==> config.mk <==
export PLATFORM = asap7
export DESIGN_NAME = dllp_tx_arbiter
export DESIGN_NICKNAME = d
export VERILOG_FILES = /design/src/rtl/rx_dll_pkg.sv /design/src/rtl/dllp_tx_arbiter_prio_sel.sv /design/src/rtl/dllp_tx_arbiter.sv
export SDC_FILE = /design/constraint.sdc
export NUM_CORES = 1
export LEC_CHECK = 0
export BUFFER_PORTS_ARGS = -buffer_cell BUFx2_ASAP7_75t_R
export CAP_MARGIN = 25
export CORE_ASPECT_RATIO = 1.5
export CORE_MARGIN = 2
export CORE_UTILIZATION = 35
export CORNER = BC
export CTS_CLUSTER_SIZE = 30
export DETAILED_ROUTE_END_ITERATION = 8
export MAX_ROUTING_LAYER = M5
export SETUP_SLACK_MARGIN = 40.0
export SYNTH_ARGS = -nofsm -noshare
export SYNTH_HDL_FRONTEND = slang
export SYNTH_HIERARCHICAL = 1
export SYNTH_MINIMUM_KEEP_SIZE = 0
export SYNTH_SLANG_ARGS = --single-unit
==> constraint.sdc <==
# times in ps, capacitances in fF
create_clock -name clk -period 430 [get_ports clk]
set_input_delay 86 -clock clk [delete_from_list [all_inputs] [get_ports clk]]
set_output_delay 86 -clock clk [all_outputs]
set_load 0.5 [all_outputs]
==> src/rtl/rx_dll_pkg.sv <==
// Shared types and constants for the DLLP transmit arbiter.
// Holds DLLP type codes, source select enum and arbiter state enum.
package rx_dll_pkg;

    localparam logic [7:0] DLLP_TYPE_ACK = 8'h00;
    localparam logic [7:0] DLLP_TYPE_NAK = 8'h10;

    typedef enum logic [1:0] {
        SRC_NONE,
        SRC_NAK,
        SRC_ACK,
        SRC_FC
    } dllp_src_e;

    typedef enum logic {
        ST_IDLE,
        ST_SEND
    } dllp_arb_state_e;

endpackage

==> src/rtl/dllp_tx_arbiter_prio_sel.sv <==
// Combinational winner select for the DLLP transmit arbiter.
// Ports: i_nak_req, i_ack_req, i_fc_req, i_fc_age in; o_src out.
module dllp_prio_sel
    import rx_dll_pkg::*;
#(
    parameter int STARVE_LIMIT = 16
) (
    input  logic       i_nak_req,
    input  logic       i_ack_req,
    input  logic       i_fc_req,
    input  logic [7:0] i_fc_age,
    output dllp_src_e  o_src
);

    localparam logic [7:0] LIMIT = 8'(STARVE_LIMIT);

    logic w_fc_starved;

    // An aged FC request jumps ahead of ACK but never ahead of NAK.
    assign w_fc_starved = i_fc_req & (i_fc_age >= LIMIT);

    always_comb begin
        o_src = SRC_NONE;
        if (i_nak_req) begin
            o_src = SRC_NAK;
        end else if (w_fc_starved) begin
            o_src = SRC_FC;
        end else if (i_ack_req) begin
            o_src = SRC_ACK;
        end else if (i_fc_req) begin
            o_src = SRC_FC;
        end
    end

endmodule

==> src/rtl/dllp_tx_arbiter.sv <==
// Shares one registered 32-bit DLLP channel between NAK, ACK and UpdateFC.
// Ports: clk/reset; nak/ack/fc req,data,grant; dllp_o/valid/ready; dllp_sent_cnt.
module dllp_tx_arbiter
    import rx_dll_pkg::*;
#(
    parameter int STARVE_LIMIT = 16,
    parameter int SEQ_W        = 12
) (
    input  logic             clk,
    input  logic             reset,
    input  logic             nak_req,
    input  logic [SEQ_W-1:0] nak_seq,
    output logic             nak_grant,
    input  logic             ack_req,
    input  logic [SEQ_W-1:0] ack_seq,
    output logic             ack_grant,
    input  logic             fc_req,
    input  logic [31:0]      fc_dllp,
    output logic             fc_grant,
    output logic [31:0]      dllp_o,
    output logic             dllp_valid,
    input  logic             dllp_ready,
    output logic [15:0]      dllp_sent_cnt
);

    dllp_arb_state_e r_state;
    dllp_arb_state_e w_next_state;
    logic [31:0]     r_dllp;
    logic [31:0]     w_payload;
    logic [7:0]      r_fc_age;
    logic [15:0]     r_sent_cnt;
    logic            w_accept;
    logic            w_load;
    dllp_src_e       w_src;
    logic [23:0]     w_nak_ext;
    logic [23:0]     w_ack_ext;

    assign w_nak_ext = 24'(nak_seq);
    assign w_ack_ext = 24'(ack_seq);

    assign w_accept = (r_state == ST_SEND) & dllp_ready;
    // Accept and reload in the same cycle keeps the channel bubble-free.
    assign w_load   = ~reset & ((r_state == ST_IDLE) | w_accept);

    dllp_prio_sel #(
        .STARVE_LIMIT(STARVE_LIMIT)
    ) u_prio_sel (
        .i_nak_req(nak_req),
        .i_ack_req(ack_req),
        .i_fc_req (fc_req),
        .i_fc_age (r_fc_age),
        .o_src    (w_src)
    );

    always_comb begin
        w_next_state = r_state;
        w_payload    = r_dllp;
        nak_grant    = 1'b0;
        ack_grant    = 1'b0;
        fc_grant     = 1'b0;
        if (w_load) begin
            w_next_state = ST_SEND;
            unique case (w_src)
                SRC_NAK: begin
                    nak_grant = 1'b1;
                    w_payload = {DLLP_TYPE_NAK, w_nak_ext};
                end
                SRC_ACK: begin
                    ack_grant = 1'b1;
                    w_payload = {DLLP_TYPE_ACK, w_ack_ext};
                end
                SRC_FC: begin
                    fc_grant  = 1'b1;
                    w_payload = fc_dllp;
                end
                SRC_NONE: begin
                    w_next_state = ST_IDLE;
                end
            endcase
        end
    end

    always_ff @(posedge clk) begin
        if (reset) begin
            r_state    <= ST_IDLE;
            r_dllp     <= 32'h0;
            r_fc_age   <= 8'h0;
            r_sent_cnt <= 16'h0;
        end else begin
            r_state <= w_next_state;
            r_dllp  <= w_payload;
            if (w_accept) begin
                r_sent_cnt <= r_sent_cnt + 16'h1;
            end
            if (!fc_req || fc_grant) begin
                r_fc_age <= 8'h0;
            end else if (r_fc_age != 8'hFF) begin
                r_fc_age <= r_fc_age + 8'h1;
            end
        end
    end

    assign dllp_o        = r_dllp;
    assign dllp_valid    = (r_state == ST_SEND);
    assign dllp_sent_cnt = r_sent_cnt;

endmodule

## Word-level counts from Yosys, hierarchy flattened

Index checks and enable logic that the tools add are counted.
Widths: inputs -> output; s select.

- Register bits: 57
- Word-level logic and storage cells: 35
- Output and inout bits: 52
- Input bits: 62

- Magnitude comparators: 1
- Bitwise gates (word level): 6
- Reduce and logical (&&, ||, !) cells: 6
- Mux-type cells: 12
- Eq/ne operators: 4
- Add/subtract/negate cells: 2

Operators by type and width:

| kind | number |
|---|---|
| $pmux 32 s3 | 1 |
| $add 16x1->16 const B | 1 |
| $add 8x1->8 const B | 1 |
| $ge 8x5->1 const B | 1 |
| $mux 2 | 4 |
| $ne 8x8->1 const B | 1 |
| $mux 1 | 7 |
| $eq 2x2->1 const B | 2 |
| $and 1x1->1 | 3 |
| $reduce_bool 3->1 | 1 |
| $eq 2x1->1 const B | 1 |
| $logic_not 2->1 | 1 |
| $not 1->1 | 2 |
| $reduce_and 2->1 | 1 |
| $reduce_or 2->1 | 1 |
| $logic_not 1->1 | 1 |
| $logic_or 1x1->1 | 1 |
| $or 1x1->1 | 1 |

## Depth between registers and ports, before layout

Gate-level depths: netlist of the first run.

- Depth after elaboration: 9
- Mapped depth: 10
- Gate-level depth less buffers: 7

## By module

The synthesis of the first run kept the hierarchy.

By module, submodules not included:

| module | sequential area each (um2) | cells each | area each (um2) | times used |
|---|---|---|---|---|
| dllp_tx_arbiter | 16.621 | 353 | 43.098 | 1 |
| dllp_prio_sel | 0.000 | 7 | 0.671 | 1 |

## Least setup slack after synthesis of the first run

OpenSTA, ideal clock, no wires.

- Path kind: in2out
- Start: in nak_req
- End: out ack_grant
- Buffers on the path: 2
- Stages on the path: 6
- Path slack: 147.3 ps
- Data arrival time: 196.7 ps
- Data required time: 344.0 ps
- Path through: OR3x1 OA31x2 BUFx2 INVx1 BUFx2 AND3x1

- Word-level cells in the longest chain between the ends: 4

Ends and longest elaborated chain:

| what | RTL line | RTL |
|---|---|---|
| from (decl) | dllp_tx_arbiter.sv:11 | `input logic nak_req,` |
| $mux 2 | dllp_tx_arbiter_prio_sel.sv:24 | `if (i_nak_req) begin` |
| net w_src[0] | dllp_tx_arbiter.sv:34 | `dllp_src_e w_src;` |
| $eq 2x2->1 | dllp_tx_arbiter.sv:63 | `unique case (w_src)` |
| $mux 1 | dllp_tx_arbiter.sv:63 |  |
| $mux 1 | dllp_tx_arbiter.sv:61 | `if (w_load) begin` |
| to (decl) | dllp_tx_arbiter.sv:16 | `output logic ack_grant,` |

The timed path passes the listed nets, and every way through them passes these cells.

## Worst setup path in the final report of the first run

- Start: reg r_fc_age[6]
- End: out ack_grant

- Word-level cells in the longest chain between the ends: 7

Ends and longest elaborated chain:

| what | RTL line | RTL |
|---|---|---|
| from (decl) | dllp_tx_arbiter.sv:30 | `logic [7:0] r_fc_age;` |
| from (signal assigned) | dllp_tx_arbiter.sv:98 | `r_fc_age <= r_fc_age + 8'h1;` |
| $ge 8x5->1 | dllp_tx_arbiter_prio_sel.sv:20 | `assign w_fc_starved = i_fc_req & (i_fc_age >= LIMIT);` |
| $and 1x1->1 | dllp_tx_arbiter_prio_sel.sv:20 |  |
| $mux 2 | dllp_tx_arbiter_prio_sel.sv:26 | `end else if (w_fc_starved) begin` |
| $mux 2 | dllp_tx_arbiter_prio_sel.sv:24 |  |
| net w_src[0] | dllp_tx_arbiter.sv:34 |  |
| $eq 2x2->1 | dllp_tx_arbiter.sv:63 |  |
| $mux 1 | dllp_tx_arbiter.sv:63 |  |
| $mux 1 | dllp_tx_arbiter.sv:61 |  |

The timed path passes the listed nets, and every way through them passes these cells.

==> results of run 1 <==
[power groups by stage]
stage / clock network [mW] / registers (mW) / logic [mW]
floorplan: 0 / 0.224 / 0.0538
global placement: 0 / 0.225 / 0.0791
detailed placement: 0 / 0.224 / 0.0797
CTS: 0.174 / 0.218 / 0.0801
global route: 0.180 / 0.218 / 0.0837
finish: 0.170 / 0.218 / 0.0787
[worst register-to-register path, stage by stage (launching register included)]
cell      delay (ps)
DFFHQNx1          54
INVx1             12
OR2x2             17
OA31x2            35
NOR2x1            24
OR3x1             49
BUFx3             43
OA21x2            30
NOR2x1             8
[worst paths after layout]
| kind | startpoint | to | slack, ps | cells after the start |
|---|---|---|---|---|
| max | r_fc_age[6]$_SDFFE_PP0P_ | ack_grant | 96 | 6 |
| min reg2reg | dllp_o[6]$_SDFFE_PP0P_ | dllp_o[6]$_SDFFE_PP0P_ | 49 | 2 |
| max reg2reg | r_fc_age[4]$_SDFFE_PP0P_ | dllp_o[10]$_SDFFE_PP0P_ | 150 | 8 |
| min | dllp_o[6]$_SDFFE_PP0P_ | dllp_o[6]$_SDFFE_PP0P_ | 49 | 2 |
[registers in the layout (all words and copies together), names as in the netlist]
register       cells
dllp_o            32
dllp_sent_cnt     16
dllp_valid         1
r_fc_age           8
[layer usage]
layer	global-route usage (%)	share of wire, %	vias to the layer above
M4	3.372	10	90
M5	3.219	8.4	0
M2	9.906	36	1692
M7	-	0	-
M3	10.31	45	175
M1	-	-	1387
M6	-	0	0
[final cells by class]
| cell class | count | area share, % |
|---|---|---|
| multi-input combinational | 214 | 40.67 |
| clock inverter | 1 | 0.1327 |
| sequential | 57 | 30.25 |
| clock buffer | 14 | 3.078 |
| tap | 100 | 5.306 |
| timing repair buffer | 116 | 15.47 |
| inverter | 64 | 5.094 |
[layout by cell type, fill, tap and decap left out, drive strengths merged]
master and instances:
BUF 130, INV 65, DFFHQN 57, AND2 49, AO22 19, OR3 18
NOR2 18, AO21 18, OA21 15, AND3 13, AOI211 12, OAI21 8
OR4 7, NAND2 6, OR2 6, OR5 5, AOI21 5, OA211 4
XNOR2 3, AND4 2, NOR3 2, AND5 2, AO31 1, OA31 1
[through the flow]
step / cells / cell area (um2) / power [mW] / hold WS (ps)
after floorplan: 359 / 43.73 / 0.2775 / 47.08
after global placement: 551 / 53.19 / 0.3036 / 48.55
after detailed placement: 551 / 53.19 / 0.3041 / 48.59
after CTS: 566 / 54.95 / 0.4717 / 49.04
after global routing: 566 / 54.95 / 0.4819 / 50.41
final: 566 / 54.95 / 0.4669 / 49.04
==> flow_metrics.py, run 1 <==
metrics = {
    "floorplanning": {
        "ioPinCount": 114,
        "die_area_um2": 232.2,
        "die_y_um": 17.69,
        "core_um2": 122.5,
        "initial_core_util_pct": 35.70,
        "die_x_um": 13.13,
        "fp-row-count": 50,
    },
    "drt": {
        "wl_per_cell_um": 1.841,
        "wl_m4_um": 109,
        "dr_wl_m3_um": 474,
        "drtIter0Drc": 70,
        "dr.pass1.iters": 4,
        "drc": 0,
        "vias_per_cell": 5.908,
        "routed-via-count": 3344,
        "wirelength_um": 1042,
        "m2_length_um": 370,
        "postRouteAntennaNets": 0,
    },
    "sta": {
        "worst_pin_slew_ps": 84.54,
        "report.final.slew_viol_count": 0,
        "period_needed_ps": 334.0,
        "finalHoldViolations": 0,
        "setup_viol": 0,
        "rsz0062_at_grt": "no",
        "layout_setup_ws_ps": 96.02,
        "max_freq_mhz": 2994,
        "relSlewSlack_pct": 73.58,
        "tns_ps": 0,
        "finalClockSkew_ps": 2.675,
        "fin_crit_sh_pct": 77.67,
    },
    "global_route": {
        "grt_pass1_vias": 3337,
        "grt_pass1_wl_um": 1633,
        "grt_max_degree": 35,
        "grt_util_all_layers_pct": 7.069,
        "grt_overflow": 0,
    },
    "placed_design": {
        "port_buffers": 113,
        "place_congestion": 0.5705,
        "dp_slack_ps": 104.9,
        "dp_hpwl_um": 820.2,
    },
    "clocking": {
        "clk_latency_ps": 45,
        "clk_pin_slew_ps": 15,
        "cts_hold_buf": 0,
        "cts_tree": "done",
        "cts_sinks": 57,
        "clockBufferDepth": 2,
        "cts_setup_buffers": 0,
        "cts-resized-gates": 0,
        "cts_buffers": 9,
        "h-tree-depth": 3,
        "root_buffer": "BUFx4",
    },
    "synth": {
        "ys_warn_count": 33,
        "syn_nets": 421,
        "syn_inst": 359,
        "syn_avg_cell_area_um2": 0.1218,
        "syn_area_um2": 43.73,
    },
    "critical_path": {
        "worst_setup_path_start_kind": "register",
        "cp_slowest_cell": "DFFHQNx1",
        "critPathMaxStageDelay_ps": 52,
        "worstSetupPathType": "register to primary output",
        "cp.required_ps": 344,
        "crit_buf_inv": 3,
        "end_kind": "primary output",
        "crit_fanout": 17,
        "crit_path_frequent_cell": "INVx1",
        "cp_top_family": "buffers and inverters",
        "path_cells": "INVx1 > OR3x1 > OA31x2 > INVx1 > AND3x1 > BUFx2",
        "arrival_ps": 248,
    },
    "final_layout": {
        "area_delta_synth_final_pct": 25.68,
        "register_area_um2": 16.62,
        "multi_input_area_um2": 22.35,
        "final_core_util_pct": 44.87,
        "drive_gt1_share_pct": 45.06,
        "fill_cells": 703,
        "diodes": 0,
        "fin_nets": 524,
    },
    "power_and_ir_drop": {
        "swShare_pct": 24.71,
        "p_switching_mw": 0.1154,
        "power.leakage_nw": 32.28,
        "sequentialPowerShare_pct": 46.7,
        "pwr-share-comb_pct": 16.9,
        "power.internal_mw": 0.3515,
        "power.density_mw_per_mm2": 8497,
        "vdd_ir_drop_max_mv": 2.077,
        "pwr-share-clk_pct": 36.5,
    },
    "run": {
        "cap_viol_max_count": 0,
    },
    "outcome": {
        "status": "finished, final reports clean",
    },
    "min_path": {
        "hold_class": "register to register",
    },
}
(Power assumes the default switching activity.)
==> run 2, diff against run 1 <==
--- a/config.mk
+++ b/config.mk
@@ -5,6 +5,7 @@
 export SDC_FILE = /design/constraint.sdc
 export NUM_CORES = 1
 export LEC_CHECK = 0
+export ABC_AREA = 1
 export BUFFER_PORTS_ARGS = -buffer_cell BUFx2_ASAP7_75t_R
 export CAP_MARGIN = 25
 export CORE_ASPECT_RATIO = 1.5
==> constraint.sdc (replaced) <==
# times in ps, capacitances in fF
create_clock -name clk -period 340 [get_ports clk]
set_input_delay 68 -clock clk [delete_from_list [all_inputs] [get_ports clk]]
set_output_delay 68 -clock clk [all_outputs]
set_load 0.5 [all_outputs]
==> flow_metrics.py, run 2 <==
metrics = {
    "outcome": {
        "status": "finished, final reports clean",
    },
    "critical_path": {
        "r2r_slack_ps": 87,
        "worst_setup_path_start_kind": "register",
        "crit_fanout": 13,
        "critPathMaxStageDelay_ps": 41,
        "crit_buf_inv": 4,
        "arrival_ps": 218,
        "rr_startpoint": "r_fc_age[7]$_SDFFE_PP0P_",
        "reg2reg_depth": 10,
        "path_cells": "INVx1 > INVx2 > NAND2x2 > NOR2x1 > AOI21x1 > AND2x2 > NAND2x2 > INVx3 > BUFx2",
        "worstSetupPathType": "register to primary output",
        "cp_top_family": "simple AND/OR/NAND/NOR gates",
        "timing.rr.end": "dllp_o[24]$_SDFFE_PP0P_",
        "crit_path_frequent_cell": "NAND2x2",
        "cp.required_ps": 272,
        "cp_slowest_cell": "DFFHQNx1",
        "end_kind": "primary output",
    },
    "clocking": {
        "cts_hold_buf": 0,
        "clk_pin_slew_ps": 16,
        "cts_buffers": 9,
        "root_buffer": "BUFx4",
        "cts_tree": "done",
        "clockBufferDepth": 2,
        "cts-resized-gates": 0,
        "cts_setup_buffers": 0,
        "cts_sinks": 57,
        "clk_latency_ps": 45,
        "h-tree-depth": 3,
    },
    "power_and_ir_drop": {
        "sequentialPowerShare_pct": 43.8,
        "vdd_ir_drop_max_mv": 2.598,
        "pwr-share-clk_pct": 41.5,
        "swShare_pct": 25.55,
        "pwr-share-comb_pct": 14.7,
        "p_switching_mw": 0.1599,
        "power.density_mw_per_mm2": 10900,
        "power.leakage_nw": 32.63,
        "power.internal_mw": 0.4659,
    },
    "sta": {
        "finalClockSkew_ps": 2.330,
        "tns_ps": 0,
        "finalHoldViolations": 0,
        "max_freq_mhz": 3496,
        "fin_crit_sh_pct": 84.13,
        "report.final.slew_viol_count": 0,
        "relSlewSlack_pct": 70.24,
        "period_needed_ps": 286.0,
        "worst_pin_slew_ps": 95.22,
        "rsz0062_at_grt": "yes",
        "setup_viol": 0,
        "worst_hold_slack_ps": 32.93,
    },
    "floorplanning": {
        "core_um2": 124.7,
        "initial_core_util_pct": 36.32,
        "ioPinCount": 114,
        "die_x_um": 13.29,
        "fp-row-count": 50,
        "die_y_um": 17.93,
        "die_area_um2": 238.2,
    },
    "synth": {
        "syn_avg_cell_area_um2": 0.1258,
        "ys_warn_count": 33,
        "syn_inst": 360,
        "syn_nets": 422,
        "syn_area_um2": 45.27,
    },
    "run": {
        "cap_viol_max_count": 0,
    },
    "global_route": {
        "grt_util_all_layers_pct": 7.195,
        "grt_pass1_vias": 3417,
        "grt_pass1_wl_um": 1683,
        "grt_max_degree": 29,
        "grt_overflow": 0,
    },
    "final_layout": {
        "largest_register_ff_count": 32,
        "fill_cells": 699,
        "drive_gt1_share_pct": 35.15,
        "final_common_cell": "BUFx2",
        "register_area_um2": 16.62,
        "final_cell_mix": "BUFx2, INVx1, DFFHQNx1",
        "area_delta_synth_final_pct": 26.83,
        "postLayoutCellArea_um2": 57.42,
        "diodes": 0,
        "fin_nets": 535,
        "multi_input_area_um2": 23.78,
    },
    "placed_design": {
        "port_buffers": 113,
        "placedInstanceArea_um2": 55.20,
        "dp_hpwl_um": 874.5,
        "place_congestion": 0.5725,
    },
    "drt": {
        "drc": 0,
        "vias_per_cell": 5.723,
        "dr.pass1.iters": 4,
        "wirelength_um": 1069,
        "drtIter0Drc": 47,
        "postRouteAntennaNets": 0,
        "routed-via-count": 3308,
        "wl_per_cell_um": 1.849,
    },
    "min_path": {
        "holdCritStartpoint": "fc_dllp[18]",
        "hold_class": "input port to register",
        "whs_path_depth": 3,
        "min_to": "dllp_o[18]$_SDFFE_PP0P_",
    },
}
run 2: layout make-up:
type / count / area share, %
multi-input cells: 216 / 41.42
flip-flops and latches: 57 / 28.95
repair buffers: 115 / 14.65
inverters: 74 / 6.069
well taps: 100 / 5.079
clock buffers: 14 / 3.581
clock inverters: 2 / 0.2539
run 2: power by group through the flow:
stage / registers (mW) / clock network, mW / logic (mW)
finish: 0.274 / 0.260 / 0.0918
global route: 0.275 / 0.270 / 0.0974
CTS: 0.274 / 0.262 / 0.0934
detailed placement: 0.283 / 0 / 0.0931
global placement: 0.283 / 0 / 0.0927
floorplan: 0.283 / 0 / 0.0614
run 2: worst min-delay path: cells and delay by family:
kind	cells	cell delay [ps]
and+or+nand+nor	1	6
AOI/OAI and AO/OA	1	6
buffers and inverters	1	11
run 2: worst max path at each step:
stage / from / to / slack [ps] / cells after the start
floorplan: ack_req / ack_grant / 111 / 7
global placement: fc_req / dllp_o[25]$_SDFFE_PP0P_ / 61 / 7
detailed placement: fc_req / dllp_o[24]$_SDFFE_PP0P_ / 58 / 7
CTS: r_fc_age[7]$_SDFFE_PP0P_ / ack_grant / 42 / 9
global route: r_fc_age[7]$_SDFFE_PP0P_ / fc_grant / 40 / 9
finish: r_fc_age[7]$_SDFFE_PP0P_ / fc_grant / 54 / 9
run 2: metrics by stage:
stage | util [%] | power (mW) | setup WS (ps) | std cells
after global routing | 46.06 | 0.6420 | 39.71 | 578
after CTS | 46.05 | 0.6302 | 42.00 | 578
after global placement | 44.28 | 0.3759 | 60.54 | 562
final | 46.06 | 0.6258 | 53.97 | 578
after floorplan | - | 0.3439 | 111.5 | 360
after detailed placement | 44.28 | 0.3763 | 57.68 | 562
run 2: layer usage:
layer  part of all wire (%)  global-route usage, %  vias to the layer above  wire length (um)
M6                        0                      -                        0                 0
M3                       45                  10.31                      161               479
M4                      9.0                  2.698                       85                96
M5                       11                  4.021                        0               119
M7                        0                      -                        -                 0
M2                       35                  10.32                     1682               374
M1                        -                      -                     1380                 -
==> run 3, diff against run 2 <==
==> constraint.sdc (replaced) <==
# times in ps, capacitances in fF
create_clock -name clk -period 230 [get_ports clk]
set_input_delay 46 -clock clk [delete_from_list [all_inputs] [get_ports clk]]
set_output_delay 46 -clock clk [all_outputs]
set_load 0.5 [all_outputs]
==> flow_metrics.py, run 3 (same netlist as run 2, synthesis figures left out) <==
metrics = {
    "outcome": {
        "status": "complete, but fails checks",
        "failed_checks": "setup timing",
    },
    "critical_path": {
        "timing.rr.end": "dllp_o[13]$_SDFFE_PP0P_",
        "reg2reg_depth": 12,
        "crit_buf_inv": 4,
        "end_kind": "primary output",
        "cp.depth": 9,
        "cp_top_family": "buffers and inverters",
        "crit_path_end": "ack_grant",
        "worstSetupPathType": "register to primary output",
        "critPathMaxStageDelay_ps": 43,
        "arrival_ps": 186,
        "crit_fanout": 4,
        "worst_setup_path_start_kind": "register",
        "rr_startpoint": "r_fc_age[7]$_SDFFE_PP0P_",
        "critPathLaunch": "r_fc_age[7]$_SDFFE_PP0P_",
        "r2r_slack_ps": 28,
        "cp_slowest_cell": "DFFHQNx1",
        "cp.required_ps": 184,
        "path_cells": "INVx2 > INVx2 > NAND2x2 > NOR2x1 > AOI21x1 > INVx1 > NAND2x1 > NOR2x1 > BUFx3",
    },
    "final_layout": {
        "largest_register_ff_count": 32,
        "area_delta_synth_final_pct": 32.17,
        "stdcell_count": 596,
        "final_common_cell": "BUFx2",
        "postLayoutCellArea_um2": 59.84,
        "fin_nets": 553,
        "diodes": 0,
        "drive_gt1_share_pct": 37.90,
        "final_cell_mix": "BUFx2, INVx1, DFFHQNx1",
    },
    "sta": {
        "finalClockSkew_ps": 2.823,
        "relSlewSlack_pct": 67.22,
        "max_freq_mhz": 4318,
        "setup_viol": 1,
        "fin_crit_sh_pct": 100.7,
        "report.final.slew_viol_count": 0,
        "layout_setup_ws_ps": -1.608,
        "period_needed_ps": 231.6,
        "rsz0062_at_grt": "yes",
        "finalHoldViolations": 0,
        "worst_pin_slew_ps": 104.9,
    },
    "drt": {
        "wirelength_um": 1102,
        "vias_per_cell": 5.678,
        "drc": 0,
        "drtIter0Drc": 64,
        "dr.pass1.iters": 4,
        "postRouteAntennaNets": 0,
        "routed-via-count": 3384,
        "wl_per_cell_um": 1.849,
    },
    "clocking": {
        "cts_buffers": 9,
        "cts_hold_buf": 0,
        "clk_pin_slew_ps": 17,
        "clockBufferDepth": 2,
        "root_buffer": "BUFx4",
        "cts_sinks": 57,
        "h-tree-depth": 3,
        "clk_latency_ps": 46,
        "cts_tree": "done",
    },
    "global_route": {
        "grt_overflow": 0,
        "grt_max_degree": 28,
        "grt_pass1_vias": 3389,
        "grt_util_all_layers_pct": 7.346,
        "grt_pass1_wl_um": 1717,
    },
    "placed_design": {
        "dp_hpwl_um": 891.1,
        "place_congestion": 0.6080,
        "dp_slack_ps": 21.16,
        "port_buffers": 113,
        "placedInstanceArea_um2": 55.94,
        "dp.cells": 569,
    },
    "floorplanning": {
        "core_um2": 124.7,
        "die_x_um": 13.29,
        "ioPinCount": 114,
        "fp-row-count": 50,
        "die_area_um2": 238.2,
        "die_y_um": 17.93,
        "initial_core_util_pct": 36.32,
    },
    "run": {
        "cap_viol_max_count": 0,
    },
    "power_and_ir_drop": {
        "power.density_mw_per_mm2": 17040,
        "power.leakage_nw": 35.37,
        "vdd_ir_drop_max_mv": 5.569,
    },
    "min_path": {
        "hold_class": "input port to register",
        "holdCritStartpoint": "fc_dllp[21]",
    },
}
## run 3: cell types whose count changed in the layout (fill, tap and decap cells not counted), moves of 2 or more
cell    previous run  this run
INVx5              0         2
BUFx6f             0         4
BUFx2            113       110
BUFx3              2        18
BUFx4f             2         0
## run 3: what timing repair did
action	in CTS	in global routing
cloned	1	0
resized for setup	13	0
setup buffers	8	2
pin swaps	8	4
setup endpoints to repair	33	35
## run 3: cell type report
class	instances	area, um2
sequential	57	16.64
timing repair buffer	132	10.18
multi-input combinational	216	23.84
tap	100	2.916
timing repair inverter	1	0.05832
fill	699	64.82
inverter	74	3.514
clock inverter	2	0.2041
clock buffer	14	2.493
## run 3: how the worst min path moves through the flow
| stage | cells after the start | slack, ps | to |
|---|---|---|---|
| floorplan | 1 | 34 | dllp_o[0]$_SDFFE_PP0P_ |
| global placement | 1 | 35 | dllp_o[3]$_SDFFE_PP0P_ |
| detailed placement | 1 | 35 | dllp_o[3]$_SDFFE_PP0P_ |
| CTS | 3 | 9 | dllp_o[21]$_SDFFE_PP0P_ |
| global route | 3 | 7 | dllp_o[12]$_SDFFE_PP0P_ |
| finish | 3 | 10 | dllp_o[21]$_SDFFE_PP0P_ |
## run 3: power by group
part,switching (mW),internal (mW)
Sequential,0.0100,0.395
Combinational,0.0790,0.0694
Clock,0.164,0.303
## run 3: per-stage QoR
stage / total power, mW / setup TNS (ps) / util, % / hold WS (ps)
after global routing: 1.044 / -19.71 / 48.00 / 7.106
after detailed placement: 0.5613 / 0 / 44.88 / 35.08
final: 1.019 / -1.608 / 48.00 / 10.08
after global placement: 0.5603 / 0 / 44.88 / 34.75
after CTS: 1.025 / -5.802 / 47.86 / 8.526
after floorplan: 0.5094 / 0 / - / 34.02
## run 3: tightest hold or removal path, delay by kind of cell
kind,cells,cell delay (ps)
AOI/OAI and AO/OA,1,6
and+or+nand+nor,1,6
buffers and inverters,1,11
## run 3: metal layers
metal / GRT usage, % / vias to the layer above / wire length, um
M3: 10.58 / 151 / 502
M7: - / - / 0
M4: 2.238 / 73 / 84
M6: - / 0 / 0
M1: - / 1417 / -
M5: 3.854 / 0 / 107
M2: 11.16 / 1743 / 407
